<file path="src/rtl/mem_arbiter.sv">
// Arbitrates one RAM port between instruction and data requesters; data has priority, bounded by a starve limit.
// Per-access timeout sets a sticky err and returns the request to arbitration.
module mem_arbiter #(
  parameter int WORD_W     = 32,
  parameter int STARVE_LIM = 4,
  parameter int TIMEOUT    = 64
) (
  input  logic              CLK,
  input  logic              RST,
  input  logic              iREN,
  input  logic [WORD_W-1:0] iaddr,
  output logic              iwait,
  output logic [WORD_W-1:0] iload,
  input  logic              dREN,
  input  logic              dWEN,
  input  logic [WORD_W-1:0] daddr,
  input  logic [WORD_W-1:0] dstore,
  output logic              dwait,
  output logic [WORD_W-1:0] dload,
  output logic              ramREN,
  output logic              ramWEN,
  output logic [WORD_W-1:0] ramaddr,
  output logic [WORD_W-1:0] ramstore,
  input  logic [WORD_W-1:0] ramload,
  input  logic              ram_ready,
  output logic              err
);

  localparam int SCNT_W = $clog2(STARVE_LIM) + 1;
  localparam int TCNT_W = $clog2(TIMEOUT) + 1;

  typedef enum logic [1:0] {IDLE, IACC, DACC} state_t;

  state_t            r_state;
  logic [SCNT_W-1:0] r_scnt;
  logic [TCNT_W-1:0] r_tcnt;
  logic              r_err;

  logic w_dreq, w_iacc, w_dacc, w_iown, w_down, w_idone, w_ddone, w_starve, w_tmo;

  // Reset forces the IDLE output equations even while the state register still holds an access state.
  assign w_dreq   = dREN | dWEN;
  assign w_iacc   = !RST && (r_state == IACC);
  assign w_dacc   = !RST && (r_state == DACC);
  assign w_iown   = w_iacc && iREN;
  assign w_down   = w_dacc && w_dreq;
  assign w_idone  = w_iown && ram_ready;
  assign w_ddone  = w_down && ram_ready;
  assign w_starve = (r_scnt == SCNT_W'(STARVE_LIM)) && iREN;
  assign w_tmo    = (r_tcnt == TCNT_W'(TIMEOUT - 1));

  assign ramREN   = w_iown || (w_down && !dWEN);
  assign ramWEN   = w_down && dWEN;
  assign ramaddr  = w_iown ? iaddr : (w_down ? daddr : '0);
  assign ramstore = w_down ? dstore : '0;
  assign iwait    = w_iacc ? !w_idone : iREN;
  assign dwait    = w_dacc ? !w_ddone : w_dreq;
  assign iload    = w_idone ? ramload : '0;
  assign dload    = w_ddone ? ramload : '0;
  assign err      = r_err;

  always_ff @(posedge CLK) begin
    if (RST) begin
      r_state <= IDLE;
      r_scnt  <= '0;
      r_tcnt  <= '0;
      r_err   <= 1'b0;
    end else begin
      case (r_state)
        IDLE: begin
          r_tcnt <= '0;
          if (w_starve) begin
            r_state <= IACC;
            r_scnt  <= '0;
          end else if (w_dreq) begin
            r_state <= DACC;
            r_scnt  <= iREN ? r_scnt + 1'b1 : '0;
          end else begin
            r_state <= iREN ? IACC : IDLE;
            r_scnt  <= '0;
          end
        end
        IACC: begin
          if (!iREN || ram_ready) begin
            r_state <= IDLE;
          end else if (w_tmo) begin
            r_state <= IDLE;
            r_err   <= 1'b1;
          end else begin
            r_tcnt  <= r_tcnt + 1'b1;
          end
        end
        DACC: begin
          if (!w_dreq || ram_ready) begin
            r_state <= IDLE;
          end else if (w_tmo) begin
            r_state <= IDLE;
            r_err   <= 1'b1;
          end else begin
            r_tcnt  <= r_tcnt + 1'b1;
          end
        end
        default: r_state <= IDLE;
      endcase
    end
  end

endmodule

</file>
<file path="config.mk">
export PLATFORM = asap7
export DESIGN_NAME = mem_arbiter
export DESIGN_NICKNAME = d
export VERILOG_FILES = /design/src/rtl/mem_arbiter.sv
export SDC_FILE = /design/constraint.sdc
export NUM_CORES = 1
export LEC_CHECK = 0
export BUFFER_PORTS_ARGS = -buffer_cell BUFx3_ASAP7_75t_R
export CAP_MARGIN = 10
export CORE_MARGIN = 2
export CORE_UTILIZATION = 32
export CORNER = BC
export DETAILED_ROUTE_END_ITERATION = 6
export PLACE_DENSITY = 0.86
export REMOVE_ABC_BUFFERS = 1
export SLEW_MARGIN = 20
export SYNTH_ARGS = -nofsm -noshare
export SYNTH_HDL_FRONTEND = slang
export SYNTH_SLANG_ARGS = --single-unit
export TNS_END_PERCENT = 50
</file>
<file path="constraint.sdc">
# times in ps, capacitances in fF
create_clock -name CLK -period 175 [get_ports CLK]
set_clock_uncertainty 5 [all_clocks]
set_input_delay 26.25 -clock CLK [delete_from_list [all_inputs] [get_ports CLK]]
set_output_delay 26.25 -clock CLK [all_outputs]
set_load 5 [all_outputs]
</file>
# After elaboration in Yosys (flattened, before gate mapping)
# Cells that the tools add are included.
# totals
input_bits	134
regBits	13
output_inout_bits	133
# classes
add_sub_neg	2
reduce_logical	23
muxes	25
eq_ne	6
bitwise	1
# ops
cell	n
32-bit two-way mux	5
7-bit two-way mux	3
7-bit one-hot mux with 3 select lines	1
2-bit two-way mux	5
1-bit logical AND	9
3-bit two-way mux	3
7-bit by 1-bit adder with 7-bit output, second input constant	1
7-bit by 6-bit == test with 1-bit output, second input constant	1
1-bit logical NOT	6
1-bit two-way mux	6
2-bit one-hot mux with 3 select lines	1
3-bit AND reduction	2
2-bit != test, second input constant	2
3-bit by 1-bit adder with 3-bit output, second input constant	1
3-bit == test, second input constant	1
1-bit logical OR	3
3-bit nonzero test	1
2-bit by 1-bit == test with 1-bit output, second input constant	1
2-bit == test, second input constant	1
2-bit logical NOT	1
1-bit one-hot mux with 2 select lines	1
2-bit nonzero test	1
1-bit bitwise OR	1

# Depth between registers and ports, before layout
# Gate-level depths: netlist of run 1.
# logic_depth
ltp_word	6
ltp_mapped	6
ltp_nobuf	5

# Worst setup path before layout of run 1
# Ideal clock, no wire load.
# synth_path
path_kind	flip-flop to output port
startpoint	reg r_state[1]
endpoint	out ramstore[10]
path_buffers	3
path_stages_with_launch	7
t_required_ps	143.8
arrival_ps	165.1
slack_ps	-21.4
cell_sequence	DFFHQNx1 -> BUFx3 -> INVx1 -> AND3x1 -> BUFx2 -> BUFx2 -> AND3x1
# synth_between
elab_chain_cells	4
# synth_rtl
element	line_no	text
from (decl)	34	state_t r_state;
from (signal assigned)	79	r_state <= iREN ? IACC : IDLE;
2-bit == test	44	assign w_dacc = !RST && (r_state == DACC);
1-bit logical AND	44	
1-bit logical AND	46	assign w_down = w_dacc && w_dreq;
32-bit two-way mux	55	assign ramstore = w_down ? dstore : '0;
to (decl)	23	output logic [WORD_W-1:0] ramstore,
# No other way between the ends.

# Worst setup path in the final report of run 1
# layout_path
startpoint	reg r_state[1]
endpoint	out ramaddr[21]
# layout_between
elab_chain_cells	5
elab_cells_between_ends	8
classes_between	2 x eq/ne; 2 x mux; 4 x reduce/logical
# layout_rtl
element	line_no	text
2-bit == test	44	
1-bit logical AND	44	
1-bit logical AND	46	
32-bit two-way mux	54	assign ramaddr = w_iown ? iaddr : (w_down ? daddr : '0);
32-bit two-way mux (*)	54	
to (decl)	22	output logic [WORD_W-1:0] ramaddr,
# Mark *: on every way between the ends. The rest lies on a longest branch, timed or not.

==> metrics.cfg, run 1 <==
[cts]
master_cell_of_the_clock_root_buffer=BUFx2_ASAP7_75t_R
clk_pin_slew_worst_paths_ps=18
clock_insertion_delay_at_the_later_pin_of_the_skew_report_ps=32
tritoncts=built
cts.sink_count=13
max-clock-path-buffers=2
cts_max_level=1
cts_buffers=3

[global_routing]
grt_max_degree=29
grt_first_pass_wirelength_mm=2.44
grt.total_usage=0.113
grt.overflow.total=0
grt_pass1_vias=3731

[finish]
seq_area_um2=3.79
final_layout_size_suffix_gt1_frac=0.629
final_core_utilization=0.692
multi_input_area_um2=19.7
stdcell_count=610
diodes=0
number_of_nets_in_the_layout=679
relative_area_change_from_synthesis_to_final_layout_pct=109
num-fill-cells=422
final_instance_area_um2=55.6

[critical_path]
cp_max_fo=24
worst_r2r_startpoint=r_state[0]
worst-endpoint-arrival_ps=189
worstSetupEndpointType=output pin
regToRegSetupSlack_ps=2
critPathRequiredTime_ps=144
worst_r2r_path_depth=6
setup.worst_path.start_class=flip-flop
endpoint_of_the_worst_register_to_register_path=r_tcnt[2]
path_class=flip-flop to output pin

[synth]
synth_seq_cells=13
ys_types=28
ys_dominant_reg_cell=DFFHQNx1_ASAP7_75t_R
synth.cell_area_um2=26.6
sequential_cell_area_fraction_in_the_yosys_report=0.142
ys.warnings.count=1
postSynthCellCount=263
synth-async-reset-ratio=0
synth.avg_cell_area_um2=0.101

[detailed_routing]
drt_pass1_iterations=3
drcViolationCount=0
detail_route.wl_per_cell_um=2.78
initialDrtViolationCount=138
route.final.wire_length_mm=1.70
routed_via_density=6.89
antenna_violating_nets_post_route=0
num_vias=4205

[sta]
setup_viol_count_final=132
timing.final.max_slew_violations=0
max_slew_margin=0.859
post-route-worst-setup-slack_ps=-45.1
report.final.hold_viol_count=0
setup_repair_after_global_routing_missed_its_margin=true
layout_worst_path_cycle_share=1.26
fin_crit_ps=220
timing.fmax_ghz=4.54
tightest_slew_ps=45.1

[placement]
dpl_cell_area_um2=53.0
placement.io_buffers=266
place.detailed.instances=596
post-dp-hpwl_mm=1.46
routabilityCongestion=0.566

[floorplanning]
initial_utilization=0.331
core_um2=80.4
die_width_um=13.1
row_count=33
dieArea_um2=172
die_h_um=13.1
num_io_pins=267

[pwr]
power_density_nw_per_um2=9470
vdd_drop_max_v=0.00281
power.internal_w=0.000330
switch_pwr_w=0.000196
clockPowerShare=0.132
cellLeakagePower_nw=44.7
switching_power_share_of_the_total=0.372
comb_power_share=0.643
power.share.sequential=0.225

[min_path]
timing.hold.worst_endpoint=r_tcnt[0]
hold_path_startpoint=RST
holdCritPathClass=input port to flip-flop
hold_depth=3

[outcome]
run_status=complete, but fails checks
violations_in_the_final_reports=setup timing

[flow_run]
max-cap-violations=0

worst max-delay path: stages (launching register included):
cell and delay (ps):
DFFHQNx1_ASAP7_75t_R 44, INVx1_ASAP7_75t_R 13, AND3x4_ASAP7_75t_R 21, BUFx6f_ASAP7_75t_R 17, BUFx12f_ASAP7_75t_R 17, AO32x1_ASAP7_75t_R 24, BUFx3_ASAP7_75t_R 17
worst max path at each step:
| stage | from | end | slack [ps] |
|---|---|---|---|
| floorplan | r_state[1] | dload[0] | -139 |
| global placement | r_state[0] | iload[7] | -10 |
| detailed placement | r_state[0] | iload[13] | -13 |
| CTS | r_state[1] | dload[2] | -42 |
| global route | r_state[0] | iload[8] | -51 |
| finish | r_state[1] | ramaddr[21] | -45 |
metal layers:
layer | GRT usage | share of wire | wire, µm | vias up
M7 | 0 | 0 | 0 | -
M6 | 0 | 0 | 0 | 0
M5 | 0.0801 | 0.13 | 224 | 6
M4 | 0.0931 | 0.19 | 317 | 191
M3 | 0.199 | 0.41 | 687 | 457
M2 | 0.190 | 0.27 | 466 | 1988
M1 | - | - | - | 1563
flip-flops by register name, summed over array words and instances, names as in the netlist:
register,cells
err,1
r_tcnt,7
r_scnt,3
r_state,2
cells by family after synthesis:
group	synth area share
AO/OA/AOI/OAI	0.267
XOR/XNOR	0.0120
flip-flops	0.142
buffers and inverters	0.129
AND/OR/NAND/NOR	0.450
cells in the final DEF (no fill, tap or decap), drive strengths merged:
| master | n |
|---|---|
| OA211 | 2 |
| BUF | 317 |
| AND4 | 4 |
| NOR2 | 2 |
| AOI21 | 4 |
| AND2 | 6 |
| AOI22 | 1 |
| OR2 | 5 |
| OA21 | 4 |
| DFFHQN | 13 |
| AO32 | 33 |
| AOI221 | 2 |
| OR3 | 7 |
| XOR2 | 1 |
| AO21 | 13 |
| OR5 | 2 |
| OR4 | 1 |
| OAI21 | 2 |
| XNOR2 | 1 |
| AND5 | 1 |
| OA31 | 1 |
| INV | 15 |
| NAND2 | 5 |
| AND3 | 102 |
power by group through the flow:
stage	Clock, W	Sequential [W]	Combinational [W]
2_1_floorplan	0	0.000125	0.000130
3_3_place_gp	0	0.000123	0.000319
3_5_place_dp	0	0.000123	0.000321
4_1_cts	0.0000700	0.000119	0.000338
5_1_grt	0.0000741	0.000119	0.000349
6_report	0.0000694	0.000119	0.000338
cells in the mapped netlist (all sizes together), types with 2 or more instances:
master,number,area [µm²]
AND3,102,8.92
BUF,36,2.74
AO32,33,3.85
INV,15,0.685
AO21,13,1.14
DFFHQN,13,3.79
OR3,7,0.627
AND2,6,0.525
NAND2,5,0.437
OR2,5,0.437
AND4,4,0.408
AOI21,4,0.467
OA21,4,0.408
AOI221,2,0.408
NOR2,2,0.175
OA211,2,0.233
OAI21,2,0.233
OR5,2,0.233
per-stage QoR:
step / hold slack [ps] / worst slack [ps] / power [W] / setup TNS (ps)
3_3_place_gp: 31.3 / -10.0 / 0.000441 / -688
5_1_grt: 10.9 / -51.1 / 0.000542 / -6284
4_1_cts: 11.3 / -41.9 / 0.000526 / -5142
6_report: 11.7 / -45.1 / 0.000526 / -5436
2_1_floorplan: 16.0 / -139 / 0.000256 / -14445
3_5_place_dp: 31.7 / -12.8 / 0.000444 / -949
layout make-up:
| class | instances | area share |
|---|---|---|
| timing repair buffer | 313 | 0.526 |
| multi-input combinational | 199 | 0.354 |
| sequential | 13 | 0.0682 |
| tap | 66 | 0.0346 |
| inverter | 15 | 0.0123 |
| clock buffer | 4 | 0.00525 |
timing repair:
action / CTS / global route
pin swaps: 23 / 2
setup buffers: 4 / 0
setup endpoints to repair: 132 / 138
resized for setup: 36 / 2
hold buffers: 0 / 0
cloned: 6 / 0
Power figures use the tool's default switching activity.
==> run 2: changes to the inputs <==
--- a/config.mk
+++ b/config.mk
@@ -10,6 +10,7 @@
 export CORE_MARGIN = 2
 export CORE_UTILIZATION = 32
 export CORNER = BC
+export CTS_BUF_LIST = BUFx8_ASAP7_75t_R
 export DETAILED_ROUTE_END_ITERATION = 6
 export PLACE_DENSITY = 0.86
 export REMOVE_ABC_BUFFERS = 1
==> run 2 against run 1 <==
The run still ends with setup timing unresolved. Clock power increased by 73%. Non-clock buffer count increased by 2. Sequential power is essentially flat. Setup slack worse by 0.56 ps. Critical path depth unchanged. Sequential cell count unchanged. First-iteration DRC count is 5.8% higher.
==> metrics.cfg, run 2 (synthesized netlist as in run 1, its figures left out) <==
[detailed_routing]
route.final.wire_length_mm=1.72  ; +1.4%
routed_via_density=6.97  ; +1.1%
wl_m3_um=706  ; +2.8%
dr_wl_m4_um=335  ; +5.7%
drcViolationCount=0  ; unchanged
initialDrtViolationCount=146  ; +5.8%
wl_m2_um=457  ; -1.9%
drt_pass1_iterations=4  ; +1
num_vias=4266  ; +1.5%
detail_route.wl_per_cell_um=2.81  ; +1.0%
antenna_violating_nets_post_route=0  ; unchanged

[global_routing]
grt.overflow.total=0  ; unchanged
grt_first_pass_wirelength_mm=2.46  ; +0.57%
grt.total_usage=0.114  ; +0.00106
grt_pass1_vias=3774  ; +1.2%
grt_max_degree=29  ; unchanged

[sta]
timing.final.max_slew_violations=0  ; unchanged
layout_worst_path_cycle_share=1.26  ; +0.00320
report.final.hold_viol_count=0  ; unchanged
hold_ws_ps=11.9  ; +0.256 ps
timing.setup.tns_ps=-5300  ; +135 ps
setup_repair_after_global_routing_missed_its_margin=true
post-route-worst-setup-slack_ps=-45.6  ; -0.561 ps
setup_viol_count_final=133  ; +0.76%
tightest_slew_ps=45.7  ; +0.646 ps
fin_crit_ps=221  ; +0.560 ps
timing.fmax_ghz=4.53  ; -0.25%
max_slew_margin=0.857  ; -0.00202

[floorplanning]
die_h_um=13.1  ; unchanged
dieArea_um2=172  ; unchanged
die_width_um=13.1  ; unchanged
initial_utilization=0.331  ; unchanged
core_um2=80.4  ; unchanged
row_count=33  ; unchanged
num_io_pins=267  ; unchanged

[cts]
clk_pin_slew_worst_paths_ps=10  ; -9 ps
cts_buffers=3  ; unchanged
max-clock-path-buffers=2  ; unchanged
cts_max_level=1  ; unchanged
master_cell_of_the_clock_root_buffer=BUFx8_ASAP7_75t_R
clock_insertion_delay_at_the_later_pin_of_the_skew_report_ps=33  ; +2 ps
tritoncts=built
cts.sink_count=13  ; unchanged

[placement]
post-dp-hpwl_mm=1.46  ; unchanged
routabilityCongestion=0.566  ; unchanged
place.detailed.instances=596  ; unchanged
dpl_cell_area_um2=53.0  ; unchanged
placement.io_buffers=266  ; unchanged

[pwr]
cellLeakagePower_nw=45.9  ; +2.7%
vdd_drop_max_v=0.00346  ; +23%
power_density_nw_per_um2=10300  ; +8.9%

[finish]
largest_register_ffs=7  ; unchanged
diodes=0  ; unchanged
final_instance_area_um2=56.5  ; +1.7%
most_frequent_cells_in_the_layout=BUFx3_ASAP7_75t_R (287), AND3x1_ASAP7_75t_R (101), AO32x1_ASAP7_75t_R (32)
max_flop_register=r_tcnt
number_of_nets_in_the_layout=681  ; +0.29%
stdcell_count=612  ; +0.33%
num-fill-cells=412  ; -2.4%
commonest_non_fill_non_tap_cell_in_the_layout=BUFx3_ASAP7_75t_R
top_regs=r_tcnt x7, r_scnt x3, r_state x2
relative_area_change_from_synthesis_to_final_layout_pct=112
final_layout_size_suffix_gt1_frac=0.628  ; about the same

[critical_path]
critPathRequiredTime_ps=144  ; about the same
path_class=flip-flop to output pin
setup.worst_path.start_class=flip-flop
cp_slowest_stage_delay_ps=38  ; -5 ps
timing.critical_path.slowest_stage_cell=DFFHQNx1_ASAP7_75t_R
cp_max_fo=15  ; -38%
worst_path_dominant_cell_family=buffers and inverters
worst-endpoint-arrival_ps=189  ; about the same
worstSetupEndpointType=output pin
cp.buffers_inverters=4  ; unchanged
critical_path.cell_chain=INVx1 -> AND4x2 -> BUFx6f -> BUFx12f -> AND3x1 -> BUFx3

[min_path]
holdCritPathClass=input port to flip-flop

[flow_run]
max-cap-violations=0  ; unchanged

[outcome]
violations_in_the_final_reports=setup timing
run_status=complete, but fails checks

-- run 2: changes by cell type in the layout (fill, tap and decap cells not counted) --
cell / before / now
BUFx2_ASAP7_75t_R: 4 / 0
BUFx8_ASAP7_75t_R: 0 / 3
INVx1_ASAP7_75t_R: 14 / 15
BUFx6f_ASAP7_75t_R: 22 / 21
BUFx12f_ASAP7_75t_R: 3 / 6
-- run 2: repair_timing --
action                                  in CTS  in global routing
endpoints found under the hold margin        0                  0
hold buffers                                 0                  0
setup buffers                                4                  1
endpoints found under the setup margin     132                137
cloned                                       7                  0
pin swaps                                   64                 13
gates resized for setup                     40                  5
-- run 2: worst register-to-register path: stages (launching register included) --
cell and delay, ps:
DFFHQNx1_ASAP7_75t_R 38, BUFx3_ASAP7_75t_R 17, BUFx3_ASAP7_75t_R 19, AO21x1_ASAP7_75t_R 22, AO32x2_ASAP7_75t_R 34, BUFx3_ASAP7_75t_R 18, AOI221x1_ASAP7_75t_R 12
-- run 2: per-layer routing --
layer  up-vias  part of all wire  global-route usage
M1        1567                 -                   -
M2        2020              0.27               0.191
M3         495              0.41               0.202
M4         180              0.19              0.0933
M5           4              0.13              0.0801
M6           0                 0                   0
M7           -                 0                   0
-- run 2: cell type report --
cell class | count | area (µm²) | area share
clock buffers | 3 | 0.525 | 0.00929
clock inverters | 1 | 0.0437 | 0.000774
inverters | 15 | 0.685 | 0.0121
multi-input cells | 199 | 19.7 | 0.348
flip-flops and latches | 13 | 3.79 | 0.0671
well taps | 66 | 1.92 | 0.0341
repair buffers | 315 | 29.9 | 0.529
-- run 2: stage by stage --
| step | setup WS (ps) | total power [W] | utilization |
|---|---|---|---|
| after floorplan | -139 | 0.000256 | - |
| after global placement | -10.0 | 0.000441 | 0.660 |
| after detailed placement | -12.8 | 0.000444 | 0.660 |
| after CTS | -41.4 | 0.000581 | 0.699 |
| after global routing | -52.2 | 0.000601 | 0.703 |
| final | -45.6 | 0.000583 | 0.703 |
-- run 2: final timing paths --
kind | from | endpoint | slack, ps | depth (start not counted)
worst max register to register | r_state[0] | r_tcnt[2] | -0.7 | 6
worst min register to register | err | err | 32 | 1
worst min-delay path | RST | r_tcnt[0] | 12 | 3
worst max-delay path | r_state[0] | iload[18] | -46 | 6
-- run 2: power breakdown --
group | switching, W | internal [W] | leakage (nW)
sequential | 0.00000276 | 0.000117 | 2.13
clock | 0.0000416 | 0.0000788 | 0.473
combinational | 0.000156 | 0.000187 | 43.3
total | 0.000200 | 0.000383 | 45.9
